[src/rtl/core_clk_pkg.sv]
// ---------------------------------------------------------------------------
// core_clk_pkg : shared types and constants for the core clock controller.
// Revision     : 1.0
// ---------------------------------------------------------------------------
`default_nettype none

package core_clk_pkg;

  typedef enum logic [1:0] {
    HALT     = 2'd0,
    RUN      = 2'd1,
    STOPPING = 2'd2,
    STEP     = 2'd3
  } state_t;

  localparam int DIV_MIN = 1;

endpackage

`default_nettype wire

[src/rtl/tick_divider.sv]
// ---------------------------------------------------------------------------
// tick_divider : period counter with active divider and terminal detect.
// Revision     : 1.0
// ---------------------------------------------------------------------------
`default_nettype none

module tick_divider
  import core_clk_pkg::*;
#(
  parameter int CNT_W       = 32,
  parameter int DEFAULT_DIV = 1
) (
  input  logic             clk,
  input  logic             rstn,
  input  logic             clear,
  input  logic             countEn,
  input  logic             load,
  input  logic [CNT_W-1:0] loadVal,
  output logic             terminal
);

  localparam logic [CNT_W-1:0] c_divMin   = CNT_W'(DIV_MIN);
  localparam logic [CNT_W-1:0] c_divReset = CNT_W'(DEFAULT_DIV);

  logic [CNT_W-1:0] r_cnt;
  logic [CNT_W-1:0] r_divAct;
  logic [CNT_W-1:0] w_cntEff;
  logic [CNT_W-1:0] w_loadClamped;

  // A clear is seen in the entry cycle itself, so D=1 fires immediately.
  always_comb begin
    w_cntEff      = clear ? '0 : r_cnt;
    terminal      = countEn && (w_cntEff == (r_divAct - CNT_W'(1)));
    w_loadClamped = (loadVal == '0) ? c_divMin : loadVal;
  end

  always_ff @(posedge clk or negedge rstn) begin
    if (!rstn) begin
      r_cnt    <= '0;
      r_divAct <= c_divReset;
    end else begin
      if (!countEn || terminal) begin
        r_cnt <= '0;
      end else begin
        r_cnt <= w_cntEff + CNT_W'(1);
      end
      if (load) begin
        r_divAct <= w_loadClamped;
      end
    end
  end

endmodule

`default_nettype wire

[src/rtl/core_clk_ctrl.sv]
// ---------------------------------------------------------------------------
// core_clk_ctrl : run/halt/single-step controller producing the core clkEn.
// Revision      : 1.0
// ---------------------------------------------------------------------------
`default_nettype none

module core_clk_ctrl
  import core_clk_pkg::*;
#(
  parameter int CNT_W       = 32,
  parameter int DEFAULT_DIV = 1,
  parameter int START_RUN   = 0
) (
  input  logic             clk,
  input  logic             rstn,
  input  logic             runReq,
  input  logic             haltReq,
  input  logic             stepReq,
  input  logic [CNT_W-1:0] cfgDiv,
  input  logic             cfgValid,
  output logic             cfgReady,
  output logic             clkEn,
  output logic             halted,
  output logic [CNT_W-1:0] tickCnt
);

  localparam state_t c_resetState = (START_RUN != 0) ? RUN : HALT;

  state_t           r_state;
  state_t           w_nextState;
  logic             w_halt;
  logic             w_step;
  logic             w_run;
  logic             w_entering;
  logic             w_countEn;
  logic             w_terminal;
  logic             w_load;
  logic             w_xfer;
  logic             w_nextPend;
  logic             r_pendValid;
  logic [CNT_W-1:0] r_pendDiv;
  logic             r_cfgReady;
  logic             r_clkEn;
  logic [CNT_W-1:0] r_tickCnt;

  always_comb begin
    w_halt     = haltReq;
    w_step     = stepReq & ~haltReq;
    w_run      = runReq & ~haltReq & ~stepReq;
    w_entering = (r_state == HALT) && (w_step || w_run);
    w_countEn  = (r_state != HALT) || w_entering;
    w_load     = r_pendValid && ((r_state == HALT) || w_terminal);
    w_xfer     = cfgValid && r_cfgReady;
    w_nextPend = w_load ? 1'b0 : (w_xfer ? 1'b1 : r_pendValid);
  end

  tick_divider #(
    .CNT_W       (CNT_W),
    .DEFAULT_DIV (DEFAULT_DIV)
  ) u_divider (
    .clk      (clk),
    .rstn     (rstn),
    .clear    (w_entering),
    .countEn  (w_countEn),
    .load     (w_load),
    .loadVal  (r_pendDiv),
    .terminal (w_terminal)
  );

  always_comb begin
    w_nextState = r_state;
    case (r_state)
      // A D=1 step completes in its entry cycle and never occupies STEP.
      HALT: begin
        if (w_step) begin
          w_nextState = w_terminal ? HALT : STEP;
        end else if (w_run) begin
          w_nextState = RUN;
        end
      end
      RUN: begin
        if (w_halt) begin
          w_nextState = STOPPING;
        end
      end
      STOPPING: begin
        if (w_run) begin
          w_nextState = RUN;
        end else if (w_terminal) begin
          w_nextState = HALT;
        end
      end
      STEP: begin
        if (w_terminal) begin
          w_nextState = HALT;
        end
      end
      default: w_nextState = HALT;
    endcase
  end

  always_ff @(posedge clk or negedge rstn) begin
    if (!rstn) begin
      r_state     <= c_resetState;
      r_pendValid <= 1'b0;
      r_pendDiv   <= '0;
      r_cfgReady  <= 1'b1;
      r_clkEn     <= 1'b0;
      r_tickCnt   <= '0;
    end else begin
      r_state     <= w_nextState;
      r_pendValid <= w_nextPend;
      r_cfgReady  <= ~w_nextPend;
      r_clkEn     <= w_terminal;
      if (w_xfer) begin
        r_pendDiv <= cfgDiv;
      end
      if (w_terminal) begin
        r_tickCnt <= r_tickCnt + CNT_W'(1);
      end
    end
  end

  assign cfgReady = r_cfgReady;
  assign clkEn    = r_clkEn;
  assign halted   = (r_state == HALT);
  assign tickCnt  = r_tickCnt;

endmodule

`default_nettype wire

[config.mk]
export PLATFORM = ihp-sg13g2
export DESIGN_NAME = core_clk_ctrl
export DESIGN_NICKNAME = d
export VERILOG_FILES = /design/src/rtl/core_clk_pkg.sv /design/src/rtl/tick_divider.sv /design/src/rtl/core_clk_ctrl.sv
export SDC_FILE = /design/constraint.sdc
export NUM_CORES = 1
export LEC_CHECK = 0
export BUFFER_PORTS_ARGS = -buffer_cell sg13g2_buf_2
export CORE_UTILIZATION = 50
export CTS_CLUSTER_DIAMETER = 150
export DETAILED_ROUTE_END_ITERATION = 10
export PLACE_DENSITY = 0.71
export SETUP_SLACK_MARGIN = 0.5
export SYNTH_ARGS = -nofsm -noshare
export SYNTH_HDL_FRONTEND = slang
export SYNTH_SLANG_ARGS = --single-unit
[constraint.sdc]
create_clock -name clk -period 6.56 [get_ports clk]
set_clock_uncertainty 0.15 [all_clocks]
set_input_delay 0.328 -clock clk [delete_from_list [all_inputs] [get_ports clk]]
set_output_delay 0.328 -clock clk [all_outputs]
set_load 0.02 [all_outputs]
# Yosys cells after proc, flatten, opt, wreduce, memory -nomap -nowiden
# Index checks and enable logic that the tools add are counted.
op_classes:
  bitwise_logic: 6
  reduce_logical: 13
  mux: 12
  add_sub_neg: 3
  eq_ne: 6
ops:
  columns: ["op", "count"]
  rows:
  - ["32-bit 2-to-1 mux", 3]
  - ["32-bit by 1-bit adder with 32-bit output, second input constant", 2]
  - ["32-bit equality test", 1]
  - ["32-bit zero test", 1]
  - ["32-bit by 1-bit subtractor with 32-bit output, second input constant", 1]
  - ["2-bit 2-to-1 mux", 6]
  - ["2-bit case mux with 4 select lines", 1]
  - ["2-bit equality test, second input constant", 2]
  - ["1-bit logical AND", 4]
  - ["1-bit logical OR", 4]
  - ["1-bit bitwise AND", 3]
  - ["3-bit by 1-bit != test with 1-bit output, second input constant", 1]
  - ["1-bit inverter", 3]
  - ["2-bit by 1-bit equality test with 1-bit output, second input constant", 1]
  - ["2-bit zero test", 1]
  - ["1-bit 2-to-1 mux", 2]
  - ["2-bit != test, second input constant", 1]
  - ["2-bit AND reduction", 1]
  - ["2-bit nonzero test", 1]
  - ["1-bit zero test", 1]
word_totals:
  regBits: 133
  out_inout_bits: 35

# Longest topological paths before layout
# Gate-level depths: netlist of run 1.
logic_depth:
  depth_word: 12
  ltp_mapped: 15
  mapped_depth_nobuf: 10

# Hierarchy
# A second synthesis of run 1 with hierarchy kept.
unflattened:
  hier_cells: 791
  hier_area_um2: 13946.8
by_module_without_submodules:
  columns: ["mod", "area_per_inst_um2", "cells_each", "instances"]
  rows:
  - ["tick_divider", 8715.9, 574, 1]
  - ["core_clk_ctrl", 5230.9, 217, 1]

# Worst setup path before layout of run 1
# OpenSTA, ideal clock, no wires.
synth_timing:
  kind: "input port to flip-flop"
  from: "input haltReq"
  to: "register u_divider.r_divAct[15]"
  path_slack_ns: 4.318
  t_arrival_ns: 1.973
  cell_stages: 15
  n_path_buf: 6
  cell_sequence: "buf_2 or4_1 buf_8 buf_8 a221oi_1 xnor2_1 a21oi_1 nand4_1 nor4_2 and2_2 buf_8 o21ai_1 buf_8 buf_16 mux2_1"
synth_via:
  elab_chain_len: 10
synth_lines:
  columns: ["item", "line", "source"]
  rows:
  - ["start: declaration", "core_clk_ctrl.sv:17", "input logic haltReq,"]
  - ["1-bit inverter *", "core_clk_ctrl.sv:48, core_clk_ctrl.sv:49", null]
  - ["1-bit bitwise AND (2 in series)", "core_clk_ctrl.sv:49", "w_run = runReq & ~haltReq & ~stepReq;"]
  - ["1-bit logical OR *", "core_clk_ctrl.sv:50", "w_entering = (r_state == HALT) && (w_step || w_run);"]
  - ["1-bit logical AND *", "core_clk_ctrl.sv:50", null]
  - ["32-bit 2-to-1 mux", "tick_divider.sv:32", "w_cntEff = clear ? '0 : r_cnt;"]
  - ["32-bit equality test", "tick_divider.sv:33", "terminal = countEn && (w_cntEff == (r_divAct - CNT_W'(1)));"]
  - ["1-bit logical AND *", "tick_divider.sv:33", null]
  - ["1-bit logical OR *", "core_clk_ctrl.sv:52", "w_load = r_pendValid && ((r_state == HALT) || w_terminal);"]
  - ["1-bit logical AND *", "core_clk_ctrl.sv:52", null]
  - ["end signal: assignment", "tick_divider.sv:40", "r_divAct <= c_divReset;"]
  - ["end signal: assignment", "tick_divider.sv:48", "r_divAct <= w_loadClamped;"]
  - ["end: declaration", "tick_divider.sv:26", "logic [CNT_W-1:0] r_divAct;"]
# Mark *: on every way between the ends. The rest lies on a longest branch, timed or not.
# A chain may end at the register's enable or synchronous reset.

# Final worst setup path of run 1
layout_timing:
  from: "register u_divider.r_divAct[2]"
  to: "register u_divider.r_divAct[13]"
layout_via:
  elab_chain_len: 5
layout_lines:
  columns: ["item", "line"]
  rows:
  - ["32-bit by 1-bit subtractor with 32-bit output", "tick_divider.sv:33"]
  - ["32-bit equality test", "tick_divider.sv:33"]
  - ["1-bit logical AND", "tick_divider.sv:33"]
  - ["1-bit logical OR", "core_clk_ctrl.sv:52"]
  - ["1-bit logical AND", "core_clk_ctrl.sv:52"]
# No other way between the ends.

==> reports/qor.yml, run 1 <==
status: "finished, violations left"
violations: "fanout limit"
synth_ff_type: "dfrbpq_1"
vdd_drop_max_uv: 2996
cpMaxStageDelayCell: "o21ai_1"
crit_path_max_incr_delay_ns: 0.29
start_util_pct: 50.78
netlist_instances: 740
dieArea_mm2: 0.03975
nWellTaps: 0
final_area_mm2: 0.01577
cts_buffers: 49
synth.avg_cell_area_um2: 18.26
diodes: 0
cp_max_fo: 8
critical_path_class: "flop to flop"
yosysWarnings: 1
finalHoldViolCount: 0
post-route-period-util_pct: 45.51
overflow: 0
grt_max_degree: 17
regArea_mm2: 0.006516
portBuffers: 72
die_x_um: 199.4
clk_latency_ns: 0.37
gp_congestion: 0.5069
hp-class: "primary input to flop"
worst_pin_slew_ns: 0.4678
num_vias: 5746
drc: 0
avgViaCountPerCell: 6.449
multiInputGateArea_mm2: 0.006082
p_leak_nw: 802.6
slew_viol_final: 0
grt_pass1_vias: 5792
htreeDepth: 5
synthTopCellsByCount: "133 x dfrbpq_1, 73 x mux2_1, 60 x xnor2_1"
die_h_um: 199.4
power_density_mw_per_mm2: 137.6
dp_hpwl_um: 17760
ys_types: 34
fin_crit_ns: 2.986
fillers: 1304
cp_cell_sequence: "nor4_2, nand3_1, nor4_2, mux2_1, a22oi_1, or4_1, nor4_2, and2_2, o21ai_1, buf_1, buf_1, mux2_1"
timing.fmax_mhz: 334.9
setup_viol: 0
synth_top_cell_by_area: "dfrbpq_1"
clkTransAtPathRegs_ns: 0.02
drv_cap: 0
worstPathRequired_ns: 6.65
first_iter_violations: 346
core_mm2: 0.02660
ant_nets: 0
rsz0062_at_grt: "no"
slew_headroom_pct: 81.34
clockRootBuffer: "buf_8"
place_area_mm2: 0.01374
layout-drive-gt1-share_pct: 14.81
r2r_slack_ns: 3.57
synthTopCellsByArea: "dfrbpq_1 48%, mux2_1 9.8%, xnor2_1 6.4%"
wl_per_cell_um: 27.09
final_util_pct: 59.29
cts_tree: "built"
drv_fanout: 1
cp_common_cell: "nor4_2"
wl_um: 24140
worstSetupStartpointType: "flop"
synth_most_common_cell: "dfrbpq_1"
nets: 926
boundaryPins: 73
row_count: 43
track_usage_pct: 8.194
synth_top_area_share_pct: 48.23
clock_path_buffers: 3
synth_seq_cells: 133
fin_setup_tns_ns: 0
seq_area_frac_synth_pct: 48.23
area_growth_pct: 16.76
antenna_found_initial: 0
syn-cell-area_mm2: 0.01351
endpoint_kind: "flop"
grt_pass1_wl_um: 38460
arrival_ns: 3.08
first_pass_iters: 5
syn_nets: 778
clock_sinks: 133
-- flip-flops by register name, indices dropped and copies added (netlist names) --
register	cells
r_pendDiv	32
tickCnt	32
u_divider.r_cnt	32
u_divider.r_divAct	32
r_state	2
cfgReady	1
clkEn	1
r_pendValid	1
-- where the power goes --
| group | internal (mW) | switching, mW | total, mW |
|---|---|---|---|
| logic | 0.0233 | 0.0187 | 0.0421 |
| registers | 1.10 | 0.00509 | 1.11 |
| clock network | 0.724 | 0.298 | 1.02 |
| total | 1.85 | 0.322 | 2.17 |
-- path summary, 6_finish.rpt --
check	startpoint	end	cells past startpoint
worst max-delay path	u_divider.r_divAct[2]	u_divider.r_divAct[13]	12
worst min-delay path	cfgDiv[20]	r_pendDiv[20]	2
worst max register to register	u_divider.r_divAct[2]	u_divider.r_divAct[13]	12
worst min register to register	tickCnt[14]	tickCnt[14]	1
max in group asynchronous	rstn	tickCnt[20]	6
min in group asynchronous	rstn	u_divider.r_divAct[25]	1
-- through the flow --
step / setup slack [ns] / power, mW / cells / hold WS [ns]
floorplan: 4.318 / 1.122 / 740 / 0.1241
global placement: 3.627 / 1.144 / 806 / 0.1279
detailed placement: 3.541 / 1.145 / 806 / 0.1323
CTS: 3.556 / 2.178 / 891 / 0.002552
global route: 3.358 / 2.225 / 891 / 0.01227
finish: 3.574 / 2.170 / 891 / 0.02201
-- cell type report --
type | instances | share of cell area [%]
clock buffers | 49 | 9.535
clock inverters | 5 | 0.1725
inverters | 24 | 0.8282
multi-input cells | 528 | 38.56
flip-flops and latches | 133 | 41.30
repair buffers | 152 | 9.604
-- logic make-up (layout without fill, tap and decap cells) --
kind of cell           count (synthesis)  after routing  synth area share [%]
AO/OA/AOI/OAI                         80             80                 5.948
XOR/XNOR                              75             75                 8.058
buffers and inverters                 79            230                 6.755
flip-flops                           133            133                 48.23
multiplexers                          73             73                 9.804
AND/OR/NAND/NOR                      300            300                 21.21
-- layer usage --
metal	vias up	global-route usage, %	wire, µm
Metal5	-	0	0
Metal4	0	0.2790	991
Metal3	154	13.00	10760
Metal2	2623	20.25	12390
Metal1	2969	-	-
-- critical path: cells and delay by family (launching register included) --
family                 cells  cell delay [ns]
DFF                        1             0.25
muxes                      2             0.42
AOI/OAI and AO/OA          2             0.43
buffers and inverters      2             0.52
and+or+nand+nor            6             1.08
-- layout by cell type (no fill, tap or decap), types with 5 or more instances in the layout --
master	count
dfrbpq_1	133
mux2_1	73
buf_2	72
xnor2_1	60
nor2_1	57
buf_1	49
nand2_1	42
nand3_1	34
buf_8	33
o21ai_1	31
dlygate4sd3_1	31
inv_1	29
a21oi_1	29
and2_1	27
nand4_1	24
nor3_1	17
nor2b_1	16
buf_16	16
xor2_1	15
nand2b_1	15
nor4_1	13
and3_1	11
or2_1	10
a221oi_1	9
nor4_2	8
and4_1	8
or4_1	6
a22oi_1	6
nand3b_1	5
a21o_1	5
-- timing repair --
item	CTS	global route
hold endpoints to repair	31	0
gates resized for setup	0	0
setup buffers	0	0
hold buffers	31	0
Power figures use the tool's default switching activity.
==> run 2: changes to the inputs <==
--- a/config.mk
+++ b/config.mk
@@ -5,6 +5,7 @@
 export SDC_FILE = /design/constraint.sdc
 export NUM_CORES = 1
 export LEC_CHECK = 0
+export ABC_AREA = 1
 export BUFFER_PORTS_ARGS = -buffer_cell sg13g2_buf_2
 export CORE_UTILIZATION = 50
 export CTS_CLUSTER_DIAMETER = 150
==> constraint.sdc (replaced) <==
create_clock -name clk -period 2.89 [get_ports clk]
set_clock_uncertainty 0.15 [all_clocks]
set_input_delay 0.1445 -clock clk [delete_from_list [all_inputs] [get_ports clk]]
set_output_delay 0.1445 -clock clk [all_outputs]
set_load 0.02 [all_outputs]
==> reports/qor.yml, run 2 <==
drv_fanout: 1  # unchanged
cts_tree: "built"  # unchanged
row_count: 42  # was 43
slew_viol_final: 0  # unchanged
cpMaxStageDelayCell: "dfrbpq_2"  # was o21ai_1
ff2ff_path_depth: 25  # was 12
p_leak_nw: 651.1  # was 802.6 nW
highest_layer: "Metal4"  # unchanged
synth_top_cell_by_area: "dfrbpq_1"  # unchanged
yosysWarnings: 1  # unchanged
drc: 0  # unchanged
slew_headroom_pct: 89.17  # was 81.34%
timing.fmax_mhz: 318.1  # was 334.9 MHz
wl_um: 27370  # was 24,140 µm
core_mm2: 0.02568  # was 0.02660 mm²
worst_pin_slew_ns: 0.2716  # was 0.4678 ns
most-common-layout-cells: "141 x buf_1, 130 x dfrbpq_1, 126 x nand2_2"  # was 133 x dfrbpq_1, 73 x mux2_1, 72 x buf_2
boundaryPins: 73  # unchanged
layout-drive-gt1-share_pct: 30.63  # was 14.81%
fin_crit_ns: 3.143  # was 2.986 ns
wl_metal2_um: 15280  # was 12,390 µm
total_power_mw: 7.433  # was 2.170 mW
setup_viol: 100  # was 0
post-route-period-util_pct: 108.8  # was 45.51%
wl_per_cell_um: 23.62  # was 27.09 µm
first_iter_violations: 428  # was 346
dieArea_mm2: 0.03887  # was 0.03975 mm²
syn_nets: 881  # was 778
synth_seq_cells: 133  # unchanged
avgViaCountPerCell: 5.697  # was 6.449
clock_path_buffers: 3  # unchanged
synth_top_area_share_pct: 49.57  # was 48.23%
final_common_cell: "buf_1"  # was dfrbpq_1
hp-class: "primary input to flop"  # unchanged
htreeDepth: 5  # unchanged
synthTopCellsByCount: "179 x nand2_1, 133 x dfrbpq_1, 82 x inv_1"  # was 133 x dfrbpq_1, 73 x mux2_1, 60 x xnor2_1
final_util_pct: 71.46  # was 59.29%
track_usage_pct: 8.609  # was 8.194%
violations: "fanout limit, setup timing"  # was fanout limit
worstSetupStartpointType: "flop"  # unchanged
wl_metal3_um: 11010  # was 10,760 µm
drv_cap: 0  # unchanged
area_growth_pct: 39.60  # was 16.76%
nets: 1194  # was 926
die_h_um: 197.1  # was 199.4 µm
cp_max_fo: 5  # was 8
fillers: 997  # was 1,304
clkTransAtPathRegs_ns: 0.03  # was 0.02 ns
finalHoldViolCount: 0  # unchanged
endpoint_kind: "flop"  # unchanged
start_util_pct: 51.19  # was 50.78%
first_pass_iters: 5  # unchanged
synth_most_common_cell: "nand2_1"  # was dfrbpq_1
clock_sinks: 133  # unchanged
status: "finished, violations left"  # unchanged
ys_types: 30  # was 34
setup_slack_ns: -0.2534  # was 3.574 ns
diodes: 0  # unchanged
overflow: 0  # unchanged
timing.hold.ws_ns: 0.05310  # was 0.02201 ns
nWellTaps: 0  # unchanged
crit_path_max_incr_delay_ns: 0.20  # was 0.29 ns
grt_pass1_wl_um: 39740  # was 38,460 µm
grt_max_degree: 17  # unchanged
syn-cell-area_mm2: 0.01315  # was 0.01351 mm²
synthTopCellsByArea: "dfrbpq_1 50%, nand2_1 9.9%, xnor2_1 5.4%"  # was dfrbpq_1 48%, mux2_1 9.8%, xnor2_1 6.4%
rsz0062_at_grt: "yes"  # was no
clk_latency_ns: 0.37  # about the same
antenna_found_initial: 0  # unchanged
grt_pass1_vias: 6557  # was 5,792
fin_setup_tns_ns: -19.08  # was 0 ns
arrival_ns: 3.24  # was 3.08 ns
seq_area_frac_synth_pct: 49.57  # was 48.23%
num_vias: 6603  # was 5,746
dp_hpwl_um: 16230  # was 17,760 µm
synth_ff_type: "dfrbpq_1"  # unchanged
cts_buffers: 49  # unchanged
power_density_mw_per_mm2: 405.0  # was 137.6 mW/mm²
dpl_worst_slack_ns: -0.07670  # was 3.541 ns
hold_path_depth: 6  # was 2
wl_metal4_um: 1079  # was 991 µm
gp_congestion: 0.5199  # was 0.5069
netlist_instances: 843  # was 740
critical_path_class: "flop to flop"  # unchanged
portBuffers: 72  # unchanged
synth.avg_cell_area_um2: 15.59  # was 18.26 µm²
ant_nets: 0  # unchanged
clockRootBuffer: "buf_8"  # unchanged
vdd_drop_max_uv: 6553  # was 2996 µV
die_x_um: 197.1  # was 199.4 µm
worstPathRequired_ns: 2.99  # was 6.65 ns
run 2: final cells by class:
cell class	count	area [µm²]	share of cell area (%)
inverters	85	500.8	2.729
multi-input cells	597	6271	34.17
flip-flops and latches	133	6521	35.53
clock inverters	5	27.22	0.1483
repair buffers	290	3527	19.22
clock buffers	49	1504	8.197
run 2: path summary, 6_finish.rpt:
path	start	endpoint	slack, ns
setup / recovery	u_divider.r_divAct[0]	u_divider.r_divAct[13]	-0.25
hold / removal	stepReq	r_state[0]	0.05
setup reg to reg	u_divider.r_divAct[0]	u_divider.r_divAct[13]	-0.25
hold reg to reg	u_divider.r_divAct[4]	u_divider.r_divAct[4]	0.14
max in group asynchronous	rstn	u_divider.r_divAct[26]	1.43
min in group asynchronous	rstn	tickCnt[15]	0.28
run 2: critical path: cells and delay by family, from the launching register on:
| family | cells | cell delay, ns |
|---|---|---|
| flip-flops | 1 | 0.20 |
| AND/OR/NAND/NOR | 19 | 2.17 |
| buffers and inverters | 6 | 0.52 |
run 2: kinds of logic after synthesis:
group / Yosys count / synth area share [%]
simple gates: 460 / 30.10
flops: 133 / 49.57
xor+xnor: 67 / 7.398
compound gates: 46 / 3.202
mux: 24 / 3.313
buf+inv: 113 / 6.418
run 2: stage by stage:
stage	instance area, µm²	instances
after floorplan	13190	843
after global routing	18350	1159
after global placement	14520	1010
final	18350	1159
after CTS	17450	1145
after detailed placement	14520	1010
run 2: metal layers:
metal | vias to the layer above | track usage (%)
Metal3 | 176 | 13.36
Metal2 | 3004 | 21.88
Metal5 | - | 0
Metal4 | 0 | 0.1254
Metal1 | 3423 | -
run 2: repair_timing:
item,in CTS,in global routing
setup endpoints to repair,101,101
pin swaps,11,19
hold endpoints to repair,39,0
hold buffers,36,0
gates resized for setup,66,109
gates cloned,0,0
setup buffers,45,14
run 2: power by group:
part	switching [mW]	total [mW]	internal [mW]
combinational	0.784	1.55	0.768
clock	0.679	2.32	1.64
sequential	0.284	3.56	3.27
total	1.75	7.43	5.68
==> run 3: changes to the inputs <==
--- a/config.mk
+++ b/config.mk
@@ -11,7 +11,9 @@
 export CTS_CLUSTER_DIAMETER = 150
 export DETAILED_ROUTE_END_ITERATION = 10
 export PLACE_DENSITY = 0.71
+export RECOVER_POWER = 25
 export SETUP_SLACK_MARGIN = 0.5
+export SLEW_MARGIN = 10
 export SYNTH_ARGS = -nofsm -noshare
 export SYNTH_HDL_FRONTEND = slang
 export SYNTH_SLANG_ARGS = --single-unit
==> reports/qor.yml, run 3 (synthesis gave the netlist of run 2 again) <==
most-common-layout-cells: "147 x buf_1, 130 x dfrbpq_1, 126 x nand2_2"  # was 141 x buf_1, 130 x dfrbpq_1, 126 x nand2_2
hp-class: "primary input to flop"  # unchanged
rsz0062_at_grt: "yes"  # unchanged
clk_latency_ns: 0.37  # about the same
fin_setup_tns_ns: -19.59  # was -19.08 ns
clkTransAtPathRegs_ns: 0.03  # about the same
drv_fanout: 1  # unchanged
antenna_found_initial: 0  # unchanged
vdd_drop_max_uv: 6551  # was 6553 µV
cp_max_fo: 5  # unchanged
portBuffers: 72  # unchanged
wl_um: 27370  # about the same
fillers: 1001  # was 997
clock_sinks: 133  # unchanged
timing.hold.ws_ns: 0.05298  # was 0.05310 ns
dp.cells: 1010  # unchanged
worstPathRequired_ns: 2.99  # about the same
nWellTaps: 0  # unchanged
multiInputGateArea_mm2: 0.006271  # unchanged
drc: 0  # unchanged
first_iter_violations: 415  # was 428
slew_viol_final: 0  # unchanged
avgViaCountPerCell: 5.693  # was 5.697
clockRootBuffer: "buf_8"  # unchanged
gp_congestion: 0.5199  # unchanged
drv_cap: 0  # unchanged
critical_path_class: "flop to flop"  # unchanged
grt_max_degree: 17  # unchanged
dp_hpwl_um: 16230  # unchanged
final_common_cell: "buf_1"  # unchanged
violations: "fanout limit, setup timing"  # unchanged
fin_crit_ns: 3.150  # was 3.143 ns
clock_path_buffers: 3  # unchanged
regArea_mm2: 0.006521  # unchanged
layout-drive-gt1-share_pct: 30.11  # was 30.63%
die_h_um: 197.1  # unchanged
worst_pin_slew_ns: 0.2715  # was 0.2716 ns
timing.fmax_mhz: 317.5  # was 318.1 MHz
grt_pass1_vias: 6557  # unchanged
final_cells: 1159  # unchanged
endpoint_kind: "flop"  # unchanged
overflow: 0  # unchanged
cts_buffers: 49  # unchanged
num_vias: 6598  # was 6,603
worstSetupStartpointType: "flop"  # unchanged
start_util_pct: 51.19  # unchanged
die_x_um: 197.1  # unchanged
dieArea_mm2: 0.03887  # unchanged
total_power_mw: 7.432  # was 7.433 mW
nets: 1194  # unchanged
row_count: 42  # unchanged
area_growth_pct: 39.52  # was 39.60%
diodes: 0  # unchanged
p_leak_nw: 651.0  # was 651.1 nW
wl_per_cell_um: 23.61  # was 23.62 µm
arrival_ns: 3.25  # was 3.24 ns
power_density_mw_per_mm2: 405.2  # was 405.0 mW/mm²
ant_nets: 0  # unchanged
boundaryPins: 73  # unchanged
htreeDepth: 5  # unchanged
status: "finished, violations left"  # unchanged
cts_tree: "built"  # unchanged
slew_headroom_pct: 89.17  # about the same
first_pass_iters: 5  # unchanged
finalHoldViolCount: 0  # unchanged
grt_pass1_wl_um: 39740  # unchanged
setup_slack_ns: -0.2598  # was -0.2534 ns
setup_viol: 100  # unchanged
post-route-period-util_pct: 109.0  # was 108.8%
core_mm2: 0.02568  # unchanged
track_usage_pct: 8.609  # unchanged
## run 3: cell count changes in the layout (fill, tap and decap cells not counted)
cell / change
buf_1: +6
buf_2: -6
## run 3: final timing paths
| kind | depth (start not counted) | slack, ns | end | from |
|---|---|---|---|---|
| worst max-delay path | 25 | -0.26 | u_divider.r_divAct[13] | u_divider.r_divAct[0] |
| max in group asynchronous | 6 | 1.24 | u_divider.r_divAct[26] | rstn |
| min in group asynchronous | 2 | 0.38 | tickCnt[15] | rstn |
| worst max register to register | 25 | -0.26 | u_divider.r_divAct[13] | u_divider.r_divAct[0] |
| worst min register to register | 2 | 0.14 | u_divider.r_divAct[4] | u_divider.r_divAct[4] |
| worst min-delay path | 6 | 0.05 | r_state[0] | stepReq |
## run 3: layer usage
| metal | vias to the layer above | GRT usage, % | share of wire, % | wire (µm) |
|---|---|---|---|---|
| Metal5 | - | 0 | 0 | 0 |
| Metal4 | 0 | 0.1254 | 3.8 | 1052 |
| Metal3 | 173 | 13.36 | 40 | 10990 |
| Metal2 | 3005 | 21.88 | 56 | 15330 |
| Metal1 | 3420 | - | - | - |
## run 3: worst max-delay path, stage by stage (launching register included)
cell	delay [ns]
dfrbpq_2	0.20
inv_4	0.03
nor3_2	0.11
nand4_1	0.17
nor3_2	0.13
nand4_1	0.16
nor3_2	0.11
nand4_1	0.15
nor3_2	0.11
nand4_1	0.16
nor3_2	0.12
nand4_1	0.18
buf_2	0.12
nor3_2	0.10
buf_1	0.10
buf_1	0.07
nand4_1	0.10
nand3_1	0.08
nand2_2	0.05
nor2_2	0.06
nand2_2	0.08
nand2_2	0.11
buf_8	0.11
buf_1	0.09
nand3_1	0.14
nand2_2	0.06
## run 3: power breakdown
part	internal (mW)	total, mW	switching, mW
sequential	3.27	3.56	0.284
combinational	0.767	1.55	0.785
clock	1.64	2.32	0.678
## run 3: area by class of cell
| type | instances | area share [%] |
|---|---|---|
| clock buffer | 49 | 8.201 |
| multi-input combinational | 597 | 34.19 |
| sequential | 133 | 35.56 |
| inverter | 85 | 2.731 |
| timing repair buffer | 290 | 19.17 |
| clock inverter | 5 | 0.1484 |
## run 3: what timing repair did
item,4_1_cts,5_1_grt
hold endpoints to repair,39,0
endpoints found under the setup margin,101,101
setup buffers,45,14
hold buffers,36,0
gates resized for setup,66,109
pin swaps,11,19
## run 3: through the flow
step | worst slack (ns) | area (µm²) | utilization, %
3_5_place_dp | -0.07670 | 14520 | 56.53
4_1_cts | -0.09727 | 17450 | 67.95
5_1_grt | -0.5646 | 18340 | 71.41
3_3_place_gp | -0.04690 | 14520 | 56.53
6_report | -0.2598 | 18340 | 71.41
2_1_floorplan | -0.3964 | 13190 | -
